<file path="src/rtl/seq_gen_pkg.sv">
// rtl/seq_gen_pkg.sv - shared types, constants and helpers for the sequence generator
package seq_gen_pkg;

  typedef enum logic [1:0] {
    MODE_UP   = 2'd0,
    MODE_DOWN = 2'd1,
    MODE_GRAY = 2'd2,
    MODE_LFSR = 2'd3
  } seq_mode_e;

  // LFSR restarts here after lockup; reaching it again marks a new period
  localparam int unsigned LFSR_SEED = 1;

  // Maximal-length Fibonacci tap masks (bit n-1 is always a tap) for widths 3..16
  function automatic logic [15:0] lfsr_taps(input int width);
    logic [15:0] taps;
    case (width)
      3:       taps = 16'h0006;
      4:       taps = 16'h000C;
      5:       taps = 16'h0014;
      6:       taps = 16'h0030;
      7:       taps = 16'h0060;
      8:       taps = 16'h00B8;
      9:       taps = 16'h0110;
      10:      taps = 16'h0240;
      11:      taps = 16'h0500;
      12:      taps = 16'h0829;
      13:      taps = 16'h100D;
      14:      taps = 16'h2015;
      15:      taps = 16'h6000;
      16:      taps = 16'hD008;
      default: taps = 16'h000C;
    endcase
    return taps;
  endfunction

  function automatic logic [15:0] bin2gray(input logic [15:0] b);
    return b ^ (b >> 1);
  endfunction

endpackage

</file>
<file path="src/rtl/seq_gen_step.sv">
// rtl/seq_gen_step.sv - combinational next-state and wrap computation for one sequence step
module seq_gen_step
  import seq_gen_pkg::*;
#(
  parameter int WIDTH = 4
) (
  input  logic [WIDTH-1:0] state_i,
  input  seq_mode_e        mode_i,
  input  logic [WIDTH-1:0] lo_i,
  input  logic [WIDTH-1:0] hi_i,
  output logic [WIDTH-1:0] next_o,
  output logic             wrap_o
);

  localparam logic [15:0]      TAPS_FULL = lfsr_taps(WIDTH);
  localparam logic [WIDTH-1:0] TAPS      = TAPS_FULL[WIDTH-1:0];
  localparam logic [WIDTH-1:0] SEED      = WIDTH'(LFSR_SEED);

  logic [WIDTH-1:0] lfsr_shift;
  assign lfsr_shift = {state_i[WIDTH-2:0], ^(state_i & TAPS)};

  // Bounded counting for UP/GRAY/DOWN; lo>hi simply pins at the restart bound
  always_comb begin
    next_o = state_i;
    wrap_o = 1'b0;
    case (mode_i)
      MODE_UP, MODE_GRAY: begin
        if (state_i >= hi_i) begin
          next_o = lo_i;
          wrap_o = 1'b1;
        end else begin
          next_o = state_i + WIDTH'(1);
        end
      end
      MODE_DOWN: begin
        if (state_i <= lo_i) begin
          next_o = hi_i;
          wrap_o = 1'b1;
        end else begin
          next_o = state_i - WIDTH'(1);
        end
      end
      MODE_LFSR: begin
        if (state_i == '0) begin
          next_o = SEED;
        end else begin
          next_o = lfsr_shift;
          wrap_o = (lfsr_shift == SEED);
        end
      end
      default: begin
        next_o = state_i;
        wrap_o = 1'b0;
      end
    endcase
  end

endmodule

</file>
<file path="src/rtl/seq_gen_multi.sv">
// rtl/seq_gen_multi.sv - multi-mode bounded sequence generator with wrap pulse and period counter
module seq_gen_multi
  import seq_gen_pkg::*;
#(
  parameter int               WIDTH     = 4,
  parameter int               CNT_W     = 8,
  parameter logic [WIDTH-1:0] RESET_VAL = '0
) (
  input  logic             clk,
  input  logic             rst_n,
  input  logic             en,
  input  logic [1:0]       mode,
  input  logic             load,
  input  logic [WIDTH-1:0] load_val,
  input  logic [WIDTH-1:0] lo,
  input  logic [WIDTH-1:0] hi,
  output logic [WIDTH-1:0] out,
  output logic             wrap,
  output logic [CNT_W-1:0] period_cnt
);

  logic [WIDTH-1:0] state_q, state_d;
  logic [WIDTH-1:0] out_q, out_d;
  logic             wrap_q, wrap_d;
  logic [CNT_W-1:0] cnt_q, cnt_d;
  logic [WIDTH-1:0] step_next;
  logic             step_wrap;
  seq_mode_e        mode_e;

  assign mode_e = seq_mode_e'(mode);

  // Output encoding is chosen by the mode on the edge that updates state
  function automatic logic [WIDTH-1:0] encode(input logic [WIDTH-1:0] v, input seq_mode_e m);
    logic [15:0] g;
    g = bin2gray(16'(v));
    return (m == MODE_GRAY) ? g[WIDTH-1:0] : v;
  endfunction

  seq_gen_step #(.WIDTH(WIDTH)) u_step (
    .state_i (state_q),
    .mode_i  (mode_e),
    .lo_i    (lo),
    .hi_i    (hi),
    .next_o  (step_next),
    .wrap_o  (step_wrap)
  );

  // Load beats enable; hold keeps everything except the wrap pulse
  always_comb begin
    state_d = state_q;
    out_d   = out_q;
    wrap_d  = 1'b0;
    cnt_d   = cnt_q;
    if (load) begin
      state_d = load_val;
      out_d   = encode(load_val, mode_e);
      cnt_d   = '0;
    end else if (en) begin
      state_d = step_next;
      out_d   = encode(step_next, mode_e);
      wrap_d  = step_wrap;
      if (step_wrap && (cnt_q != {CNT_W{1'b1}})) begin
        cnt_d = cnt_q + CNT_W'(1);
      end
    end
  end

  // State, output and counter registers with synchronous reset
  always_ff @(posedge clk) begin
    if (!rst_n) begin
      state_q <= RESET_VAL;
      out_q   <= RESET_VAL;
      wrap_q  <= 1'b0;
      cnt_q   <= '0;
    end else begin
      state_q <= state_d;
      out_q   <= out_d;
      wrap_q  <= wrap_d;
      cnt_q   <= cnt_d;
    end
  end

  assign out        = out_q;
  assign wrap       = wrap_q;
  assign period_cnt = cnt_q;

endmodule

</file>
<file path="config.mk">
export PLATFORM = ihp-sg13g2
export DESIGN_NAME = seq_gen_multi
export DESIGN_NICKNAME = d
export VERILOG_FILES = /design/src/rtl/seq_gen_pkg.sv /design/src/rtl/seq_gen_step.sv /design/src/rtl/seq_gen_multi.sv
export SDC_FILE = /design/constraint.sdc
export NUM_CORES = 1
export LEC_CHECK = 0
export CORE_MARGIN = 25
export CORE_UTILIZATION = 25
export CTS_CLUSTER_DIAMETER = 60
export DETAILED_ROUTE_END_ITERATION = 8
export DONT_BUFFER_PORTS = 1
export GPL_ROUTABILITY_DRIVEN = 0
export GPL_TIMING_DRIVEN = 0
export SLEW_MARGIN = 30
export SYNTH_ARGS = -nofsm -noshare
export SYNTH_HDL_FRONTEND = slang
export SYNTH_HIERARCHICAL = 1
export SYNTH_SLANG_ARGS = --single-unit
</file>
<file path="constraint.sdc">
create_clock -name clk -period 1.7 [get_ports clk]
set_input_delay 0.255 -clock clk [delete_from_list [all_inputs] [get_ports clk]]
set_output_delay 0.255 -clock clk [all_outputs]
set_load 0.02 [all_outputs]
</file>
# Word-level counts from Yosys, hierarchy flattened
# Index checks and enable logic that the tools add are counted.
# classes
addsub,3
n_lt_le_gt_ge,2
eq_ne,5
n_mux,14
bitwise,4
reduce_logical,9
# ops
operator,count
2-to-1 mux 4 bit,9
case mux 4 bit (3 select lines),1
adder 8 x 1 -> 8 bit (second input constant),1
!= test 8 bit (second input constant),1
XOR 4 x 3 -> 4 bit,2
adder 4 x 1 -> 4 bit (second input constant),1
equality test 2 bit (second input constant),2
equality test 4 x 1 -> 1 bit (second input constant),1
>= comparator 4 bit,1
<= comparator 4 bit,1
logical NOT 4 bit,1
OR reduction 2 bit,2
parity 4 bit,1
subtractor 4 x 1 -> 4 bit (second input constant),1
2-to-1 mux 1 bit,3
case mux 1 bit (3 select lines),1
OR reduction 3 bit,1
equality test 2 x 1 -> 1 bit (second input constant),1
logical NOT 2 bit,1
NOT 1 bit,2
AND reduction 2 bit,1
nonzero test 2 bit,1
logical AND 1 bit,1
# word_totals
regBits,17
inputBits,18
output_inout_bits,13
wordCells,41

# Logic depth before layout (Yosys ltp)
# Gate-level depths: netlist (run 1).
# logic_depth
word_depth,7
mapped_depth,10
depth_no_buf,9

# Cells and area by module
# Netlist (run 1), hierarchy kept.
# by_module_without_submodules
mod,n_inst,cells_per_inst,area_each_um2,seq_area_each_um2
seq_gen_multi,1,105,1660.2,783.8
seq_gen_step,1,97,1008.7,0.0

# Worst setup path before layout (run 1)
# OpenSTA, ideal clock, no wires.
# synth_timing
kind,flip-flop to flip-flop
from,register state_q[2]
to,register cnt_q[3] (netlist: period_cnt[3])
setup_time_ns,0.117
t_arrival_ns,1.462
t_required_ns,1.583
setup_slack_ns,0.121
stages_incl_launch_ff,11
n_path_buf,1
synth_period_minus_slack_ns,1.579
path_cell_list,dfrbpq_1 buf_8 or2_1 a221oi_1 nand2_2 a221oi_1 nor2b_1 and3_2 nand3_1 mux2_1 and2_1
# synth_via
elab_chain_len,6
elab_cells_between_ends,11
classes_between,order compare (2); eq/ne (1); mux (4); reduce/logical (4)
# synth_rtl
element,line_no,source
from (decl),seq_gen_multi.sv:22,"logic [WIDTH-1:0] state_q, state_d;"
from (signal assigned),seq_gen_multi.sv:76,state_q <= state_d;
parity 4 bit,seq_gen_step.sv:20,"assign lfsr_shift = {state_i[WIDTH-2:0], ^(state_i & TAPS)};"
equality test 4 x 1 -> 1 bit,seq_gen_step.sv:48,wrap_o = (lfsr_shift == SEED);
2-to-1 mux 1 bit,seq_gen_step.sv:44,if (state_i == '0) begin
case mux 1 bit (3 select lines) (*),seq_gen_step.sv:26,case (mode_i)
via step_wrap,seq_gen_multi.sv:27,logic step_wrap;
logical AND 1 bit (*),seq_gen_multi.sv:62,if (step_wrap && (cnt_q != {CNT_W{1'b1}})) begin
AND reduction 2 bit (no line) (*),-,
to (signal assigned),seq_gen_multi.sv:79,cnt_q <= cnt_d;
to (decl),seq_gen_multi.sv:25,"logic [CNT_W-1:0] cnt_q, cnt_d;"
# Mark *: on every way through the listed nets, which the timed path passes. The rest lies on a longest branch.
# A chain may end at the register's enable or synchronous reset.

# Worst setup path after layout (run 1)
# layout_timing
from,register state_q[0]
to,register cnt_q[3] (netlist: period_cnt[3])
# layout_via
elab_chain_len,5
elab_cells_between_ends,10
classes_between,order compare (2); eq/ne (1); mux (4); reduce/logical (3)
# layout_rtl
element,line_no,source
"<= comparator 4 bit, or another cell as far along",seq_gen_step.sv:36,if (state_i <= lo_i) begin
"2-to-1 mux 1 bit, on equally long branches","seq_gen_step.sv:36, seq_gen_step.sv:28, seq_gen_step.sv:44",
case mux 1 bit (3 select lines) (*),seq_gen_step.sv:26,
via step_wrap,seq_gen_multi.sv:27,
logical AND 1 bit (*),seq_gen_multi.sv:62,
AND reduction 2 bit (no line) (*),-,
# Marks and branches as above.

==> results of run 1 <==
-- metal layers --
metal / part of all wire (%) / vias to the layer above
Metal3: 39 / 88
Metal2: 54 / 720
Metal5: 0 / -
Metal4: 6.6 / 0
Metal1: - / 829
-- path summary, 6_finish.rpt --
kind	startpoint	endpoint	depth (start not counted)
worst min register to register	period_cnt[5]	period_cnt[5]	2
worst max register to register	state_q[0]	period_cnt[3]	11
worst min-delay path	rst_n	state_q[0]	1
worst max-delay path	state_q[0]	period_cnt[3]	11
-- final cells by class --
type / instances / share of cell area, %
repair buffers: 32 / 10.5
flip-flops and latches: 16 / 24.5
inverters: 7 / 1.29
plain buffers: 7 / 2.87
tie cells: 16 / 3.60
clock buffers: 5 / 2.25
multi-input cells: 170 / 55.0
-- cell usage in the layout, fill, tap and decap left out, types with 3 or more instances in the layout --
cell,count
buf_1,27
o21ai_1,18
a21oi_1,16
tiehi,16
nand2_1,15
nor2b_1,14
dfrbpq_1,13
nand3b_1,10
nand2b_1,10
nor2_1,10
and2_1,9
nand3_1,8
a221oi_1,8
buf_4,7
nand4_1,6
buf_2,5
nor3_1,5
mux2_1,5
inv_1,5
xor2_1,4
xnor2_1,4
buf_8,3
nor2b_2,3
nor3_2,3
dfrbpq_2,3
nor4_1,3
-- cells by family after synthesis --
kind of cell / share of synthesized area (%)
other cells: 0.272
flops: 29.4
xor+xnor: 4.35
mux: 3.40
buf+inv: 5.57
compound gates: 17.9
simple gates: 39.2
-- synth_stat cells --
library cell / n
and3_2: 1
and4_1: 2
buf_8: 2
nor2_2: 1
buf_1: 3
nor2b_2: 1
buf_4: 2
xor2_1: 4
or4_1: 2
nor4_1: 3
nand2_1: 16
nor2_1: 11
nor3_1: 8
mux2_1: 5
tiehi: 1
a21o_1: 1
nor2b_1: 16
inv_1: 5
nand2_2: 1
a21oi_1: 18
nand3b_1: 10
and2_1: 9
a22oi_1: 2
xnor2_1: 4
inv_2: 2
nand3_1: 8
o21ai_1: 18
nand4_1: 6
buf_2: 1
a221oi_1: 8
or2_1: 2
and3_1: 1
nand2b_1: 10
dfrbpq_1: 16
or3_1: 2
-- worst register-to-register path, stage delays in order (launching register included) --
cell and delay [ns]:
dfrbpq_2 0.21, buf_8 0.09, buf_16 0.07, nor2_2 0.03, a221oi_1 0.22, nand2_2 0.10, a221oi_1 0.18, nor2b_2 0.18
and3_2 0.18, nand3_1 0.10, mux2_1 0.16, and2_1 0.08
-- sequential cells by signal, summed over array words and instances (netlist names) --
signal / flops
out: 3
period_cnt: 8
wrap: 1
state_q: 4
-- metrics by stage --
step           instance area, µm²  setup TNS [ns]  hold slack [ns]
6_report                     3230         -0.0291            0.151
4_1_cts                      3030               0            0.151
3_3_place_gp                 2780          -0.693            0.349
5_1_grt                      3230          -0.763            0.136
3_5_place_dp                 2820           -2.47            0.350
2_1_floorplan                2780               0            0.342
-- power by group --
group | total (W) | switching [W] | internal [W]
Clock | 0.000196 | 0.0000875 | 0.000108
Combinational | 0.000213 | 0.000104 | 0.000109
Sequential | 0.000543 | 0.0000146 | 0.000528
Total | 0.000951 | 0.000206 | 0.000745
-- what timing repair did --
action / CTS / global route
setup endpoints to repair: 15 / 12
resized for setup: 14 / 12
setup buffers: 10 / 17
pin swaps: 6 / 15
hold endpoints to repair: 0 / 0
==> results.md, run 1 <==
- Outcome: finished, violations left
- Failing checks: negative setup slack
- # hold bufs at CTS: 0
- First-pass GRT wire length: 9870 µm
- Vias/cell: 6.47
- Core ar.: 10100 µm²
- Unique masters post-synth: 35
- Io pins: 31
- PnR worst setup slack: -0.0168 ns
- Worst VDD drop: 2.33 mV
- Share of the synthesized area in the top cell type: 29.4%
- Largest net degree at the start of global routing: 13
- Mapped cell area: 2670 µm²
- Die area: 23500 µm²
- CP top delay family: simple AND/OR/NAND/NOR gates
- Vias in the first global route: 1480
- Initial drt markers: 194
- Synth Warn #: 4
- Wl on Metal2: 3540 µm
- Global route hottest layer: Metal2
- Mapped Cells: 202
- Final Setup Violations: 2
- Crit path DAT: 1.79 ns
- Initial antenna violation count: 0
- RSZ-0062 raised after global routing: true
- Worst-path clk slew: 0.04 ns
- Tot GR Track Use: 3.69%
- WL final: 6510 µm
- Slew HR: 89.1%
- TritonCTS clock tree: built
- Pins Over Slew Limit: 0
- Worst Path Required: 1.77 ns
- Share of post-route cells with drive strength above 1: 13.8%
- Fin crit share: 101%
- CTS sink cnt: 16
- Critical path buffers and inverters: 2
- Maximum capacitance violations: 0
- CP Capture Type: register
- Post-place setup slack: -0.283 ns
- DRC Markers: 0
- Metal3 GRT Util: 5.20%
- Post-synthesis sequential area ratio: 29.4%
- Area growth, synth to finish: 20.9%
- Max stage delay on crit path: 0.22 ns
- CP Launch Type: register
- Detailed-placement wirelength estimate: 4860 µm
- Clock Path Buffers: 2
- Max Fclk: 0.582 GHz
- Multi-input gate area: 1780 µm²
- Fin nets: 273
- Main area contributors after synthesis: dfrbpq_1, a21oi_1, o21ai_1, nor2b_1, nand3b_1
- Worst-path maximum fanout: 6
- Placed cell count: 223
- Die Ht: 153 µm
- Slew @ Worst Pin: 0.273 ns
- Total power: 0.000951 W
- Initial DRT Pass Iterations: 4
- R2R Setup Slk: -0.02 ns
- Post-route minimum period: 1.72 ns
- Hold Fails Final Rpt: 0
- Detail Route Antenna Nets: 0
- FF+latch count, synth: 16
- I/O Buffers: 0
- Worst hold path class: in -> reg
- Via count: 1637
- H-tree Lvls: 2
- P per Cell Area: 295 nW/µm²
- Pleak: 439 nW
- WL per Instance: 25.7 µm
- Metal4 wire len: 429 µm
- Fillers: 698
- Die Width: 153 µm
- Final Util: 32.0%
- Syn Area/Cell: 13.2 µm²
- Clock Skews: 0.00617 ns
- Antenna cell count: 0
- Clock Latency Late Sink: 0.18 ns
- Register area: 789 µm²
- Max-fanout violation count: 0
- Well Taps: 0
- Critical path, cell by cell: buf_8, buf_16, nor2_2, a221oi_1, nand2_2, a221oi_1, nor2b_2, and3_2, nand3_1, mux2_1, and2_1
- Cell taking the most area after synthesis: dfrbpq_1
- Metal2 usage: 10.0%
- Crit path kind: reg -> reg
- Total CTS buffers: 5
- Metal4 Use GR: 0.0575%
- Most frequent CP cell: a221oi_1
- Final Non-Filler Cells: 253
- CP max stage cell: a221oi_1
- Metal3 Wirelength: 2540 µm
- # rows: 26
- Initial Utilization: 26.4%
- Root Buffer: buf_4
- Final global-route overflow total: 0
Note: power is estimated with default switching activity, not from simulation.
==> run 2: changes to the inputs <==
--- a/config.mk
+++ b/config.mk
@@ -12,6 +12,7 @@
 export DONT_BUFFER_PORTS = 1
 export GPL_ROUTABILITY_DRIVEN = 0
 export GPL_TIMING_DRIVEN = 0
+export MAX_ROUTING_LAYER = Metal4
 export SLEW_MARGIN = 30
 export SYNTH_ARGS = -nofsm -noshare
 export SYNTH_HDL_FRONTEND = slang
==> results.md, run 2 (synthesis gave the netlist of run 1 again) <==
- PnR worst setup slack: -0.00692 ns (was -0.0168 ns)
- Worst-path clk slew: 0.04 ns (about the same)
- CP Launch Type: register (unchanged)
- Final global-route overflow total: 0 (unchanged)
- P per Cell Area: 294 nW/µm² (was 295 nW/µm²)
- Fin nets: 273 (unchanged)
- Area growth, synth to finish: 20.9% (unchanged)
- Die area: 23500 µm² (unchanged)
- Most common cell after layout, fill and taps aside: buf_1 (unchanged)
- Core ar.: 10100 µm² (unchanged)
- Clock Path Buffers: 2 (unchanged)
- Slew HR: 89.2% (was 89.1%)
- R2R Setup Slk: -0.007 ns (was -0.02 ns)
- Most frequent cells in the layout: buf_1, o21ai_1, a21oi_1, tiehi, nand2_1 (unchanged)
- Initial antenna violation count: 0 (unchanged)
- Vias in the first global route: 1488 (was 1480)
- Design area: 3230 µm² (unchanged)
- Min-delay src: rst_n (unchanged)
- # rows: 26 (unchanged)
- CP Capture Type: register (unchanged)
- Max Fclk: 0.586 GHz (was 0.582 GHz)
- Io pins: 31 (unchanged)
- Outcome: finished, violations left (unchanged)
- Vias/cell: 6.44 (was 6.47)
- Worst Hold End: state_q[0] (unchanged)
- Clock Skews: 0.00575 ns (was 0.00617 ns)
- Initial DRT Pass Iterations: 4 (unchanged)
- WL per Instance: 25.8 µm (was 25.7 µm)
- Fin Setup TNS: -0.0118 ns (was -0.0291 ns)
- DRC Markers: 0 (unchanged)
- Crit path DAT: 1.78 ns (was 1.79 ns)
- Fillers: 698 (unchanged)
- CTS sink cnt: 16 (unchanged)
- H-tree Lvls: 2 (unchanged)
- Worst-path maximum fanout: 5 (was 6)
- Clock Latency Late Sink: 0.18 ns (about the same)
- Antenna cell count: 0 (unchanged)
- Largest net degree at the start of global routing: 13 (unchanged)
- Slew @ Worst Pin: 0.272 ns (was 0.273 ns)
- Fin crit share: 100% (was 101%)
- Max FFs per register: 8 (unchanged)
- # hold bufs at CTS: 0 (unchanged)
- Max-fanout violation count: 0 (unchanged)
- Initial Utilization: 26.4% (unchanged)
- Die Width: 153 µm (unchanged)
- Hold Fails Final Rpt: 0 (unchanged)
- TritonCTS clock tree: built (unchanged)
- Worst Path Required: 1.77 ns (about the same)
- Crit path kind: reg -> reg (unchanged)
- Failing checks: negative setup slack (unchanged)
- Worst VDD drop: 2.32 mV (was 2.33 mV)
- Maximum capacitance violations: 0 (unchanged)
- First-pass GRT wire length: 9860 µm (was 9870 µm)
- Post-route minimum period: 1.71 ns (was 1.72 ns)
- Pins Over Slew Limit: 0 (unchanged)
- Multi-input gate area: 1780 µm² (unchanged)
- Worst reg2reg startpoint: state_q[0] (unchanged)
- Die Ht: 153 µm (unchanged)
- WHS Path Cells: 1 (unchanged)
- WL final: 6530 µm (was 6510 µm)
- RSZ-0062 raised after global routing: true (unchanged)
- Detailed-placement wirelength estimate: 4860 µm (unchanged)
- Tot GR Track Use: 5.10% (was 3.69%)
- Reg2reg end: out[0] (was period_cnt[3])
- Worst hold path class: in -> reg (unchanged)
- Reg2reg path depth: 10 (was 11)
- Well Taps: 0 (unchanged)
- Pleak: 439 nW (unchanged)
- Total CTS buffers: 5 (unchanged)
- Initial drt markers: 213 (was 194)
- Register area: 789 µm² (unchanged)
- Share of post-route cells with drive strength above 1: 13.8% (unchanged)
- Final Setup Violations: 2 (unchanged)
- Via count: 1629 (was 1637)
- Post-DP Area: 2820 µm² (unchanged)
- I/O Buffers: 0 (unchanged)
- Root Buffer: buf_4 (unchanged)
- Detail Route Antenna Nets: 0 (unchanged)
run 2: through the flow:
stage	setup slack, ns	total power, W	hold slack (ns)	util, %	instances
after floorplan	0.121	0.000676	0.342	-	217
after CTS	0.00474	0.000929	0.151	30.0	237
final	-0.00692	0.000951	0.152	32.0	253
after global placement	-0.125	0.000706	0.349	27.5	217
after global routing	-0.111	0.000996	0.136	32.0	253
after detailed placement	-0.283	0.000710	0.350	27.9	223
run 2: routing by layer:
layer   wire, µm  GRT usage (%)
Metal3      2520           5.22
Metal4       567         0.0575
Metal2      3440           9.99
Metal5         0              -
run 2: worst max-delay path, cell delays in order, from the launching register on:
cell      delay (ns)
dfrbpq_2        0.21
nor2b_1         0.16
a221oi_1        0.16
or4_1           0.29
a221oi_1        0.16
nand3b_1        0.11
buf_4           0.11
nand3b_1        0.10
xor2_1          0.11
a21oi_1         0.09
nand2b_1        0.08
run 2: report_power, final:
group / switching [W] / internal (W)
sequential: 0.0000146 / 0.000528
clock: 0.0000871 / 0.000108
combinational: 0.000104 / 0.000109
run 2: layout make-up:
class	count	area share, %
sequential	16	24.5
tie	16	3.60
clock buffer	5	2.25
inverter	7	1.29
timing repair buffer	32	10.5
buffer	7	2.87
multi-input combinational	170	55.0
run 2: how the worst max path moves through the flow:
stage / startpoint / slack [ns] / cells past startpoint / end
2_1_floorplan: state_q[2] / 0.12 / 10 / period_cnt[3]
3_3_place_gp: lo[0] / -0.13 / 9 / out[1]
3_5_place_dp: state_q[0] / -0.28 / 11 / period_cnt[4]
4_1_cts: state_q[2] / 0.005 / 11 / out[0]
5_1_grt: state_q[0] / -0.11 / 10 / out[0]
6_report: state_q[0] / -0.007 / 10 / out[0]
run 2: timing repair:
action,4_1_cts,5_1_grt
resized for setup,14,12
setup buffers,10,17
pin swaps,6,14
setup endpoints to repair,15,12
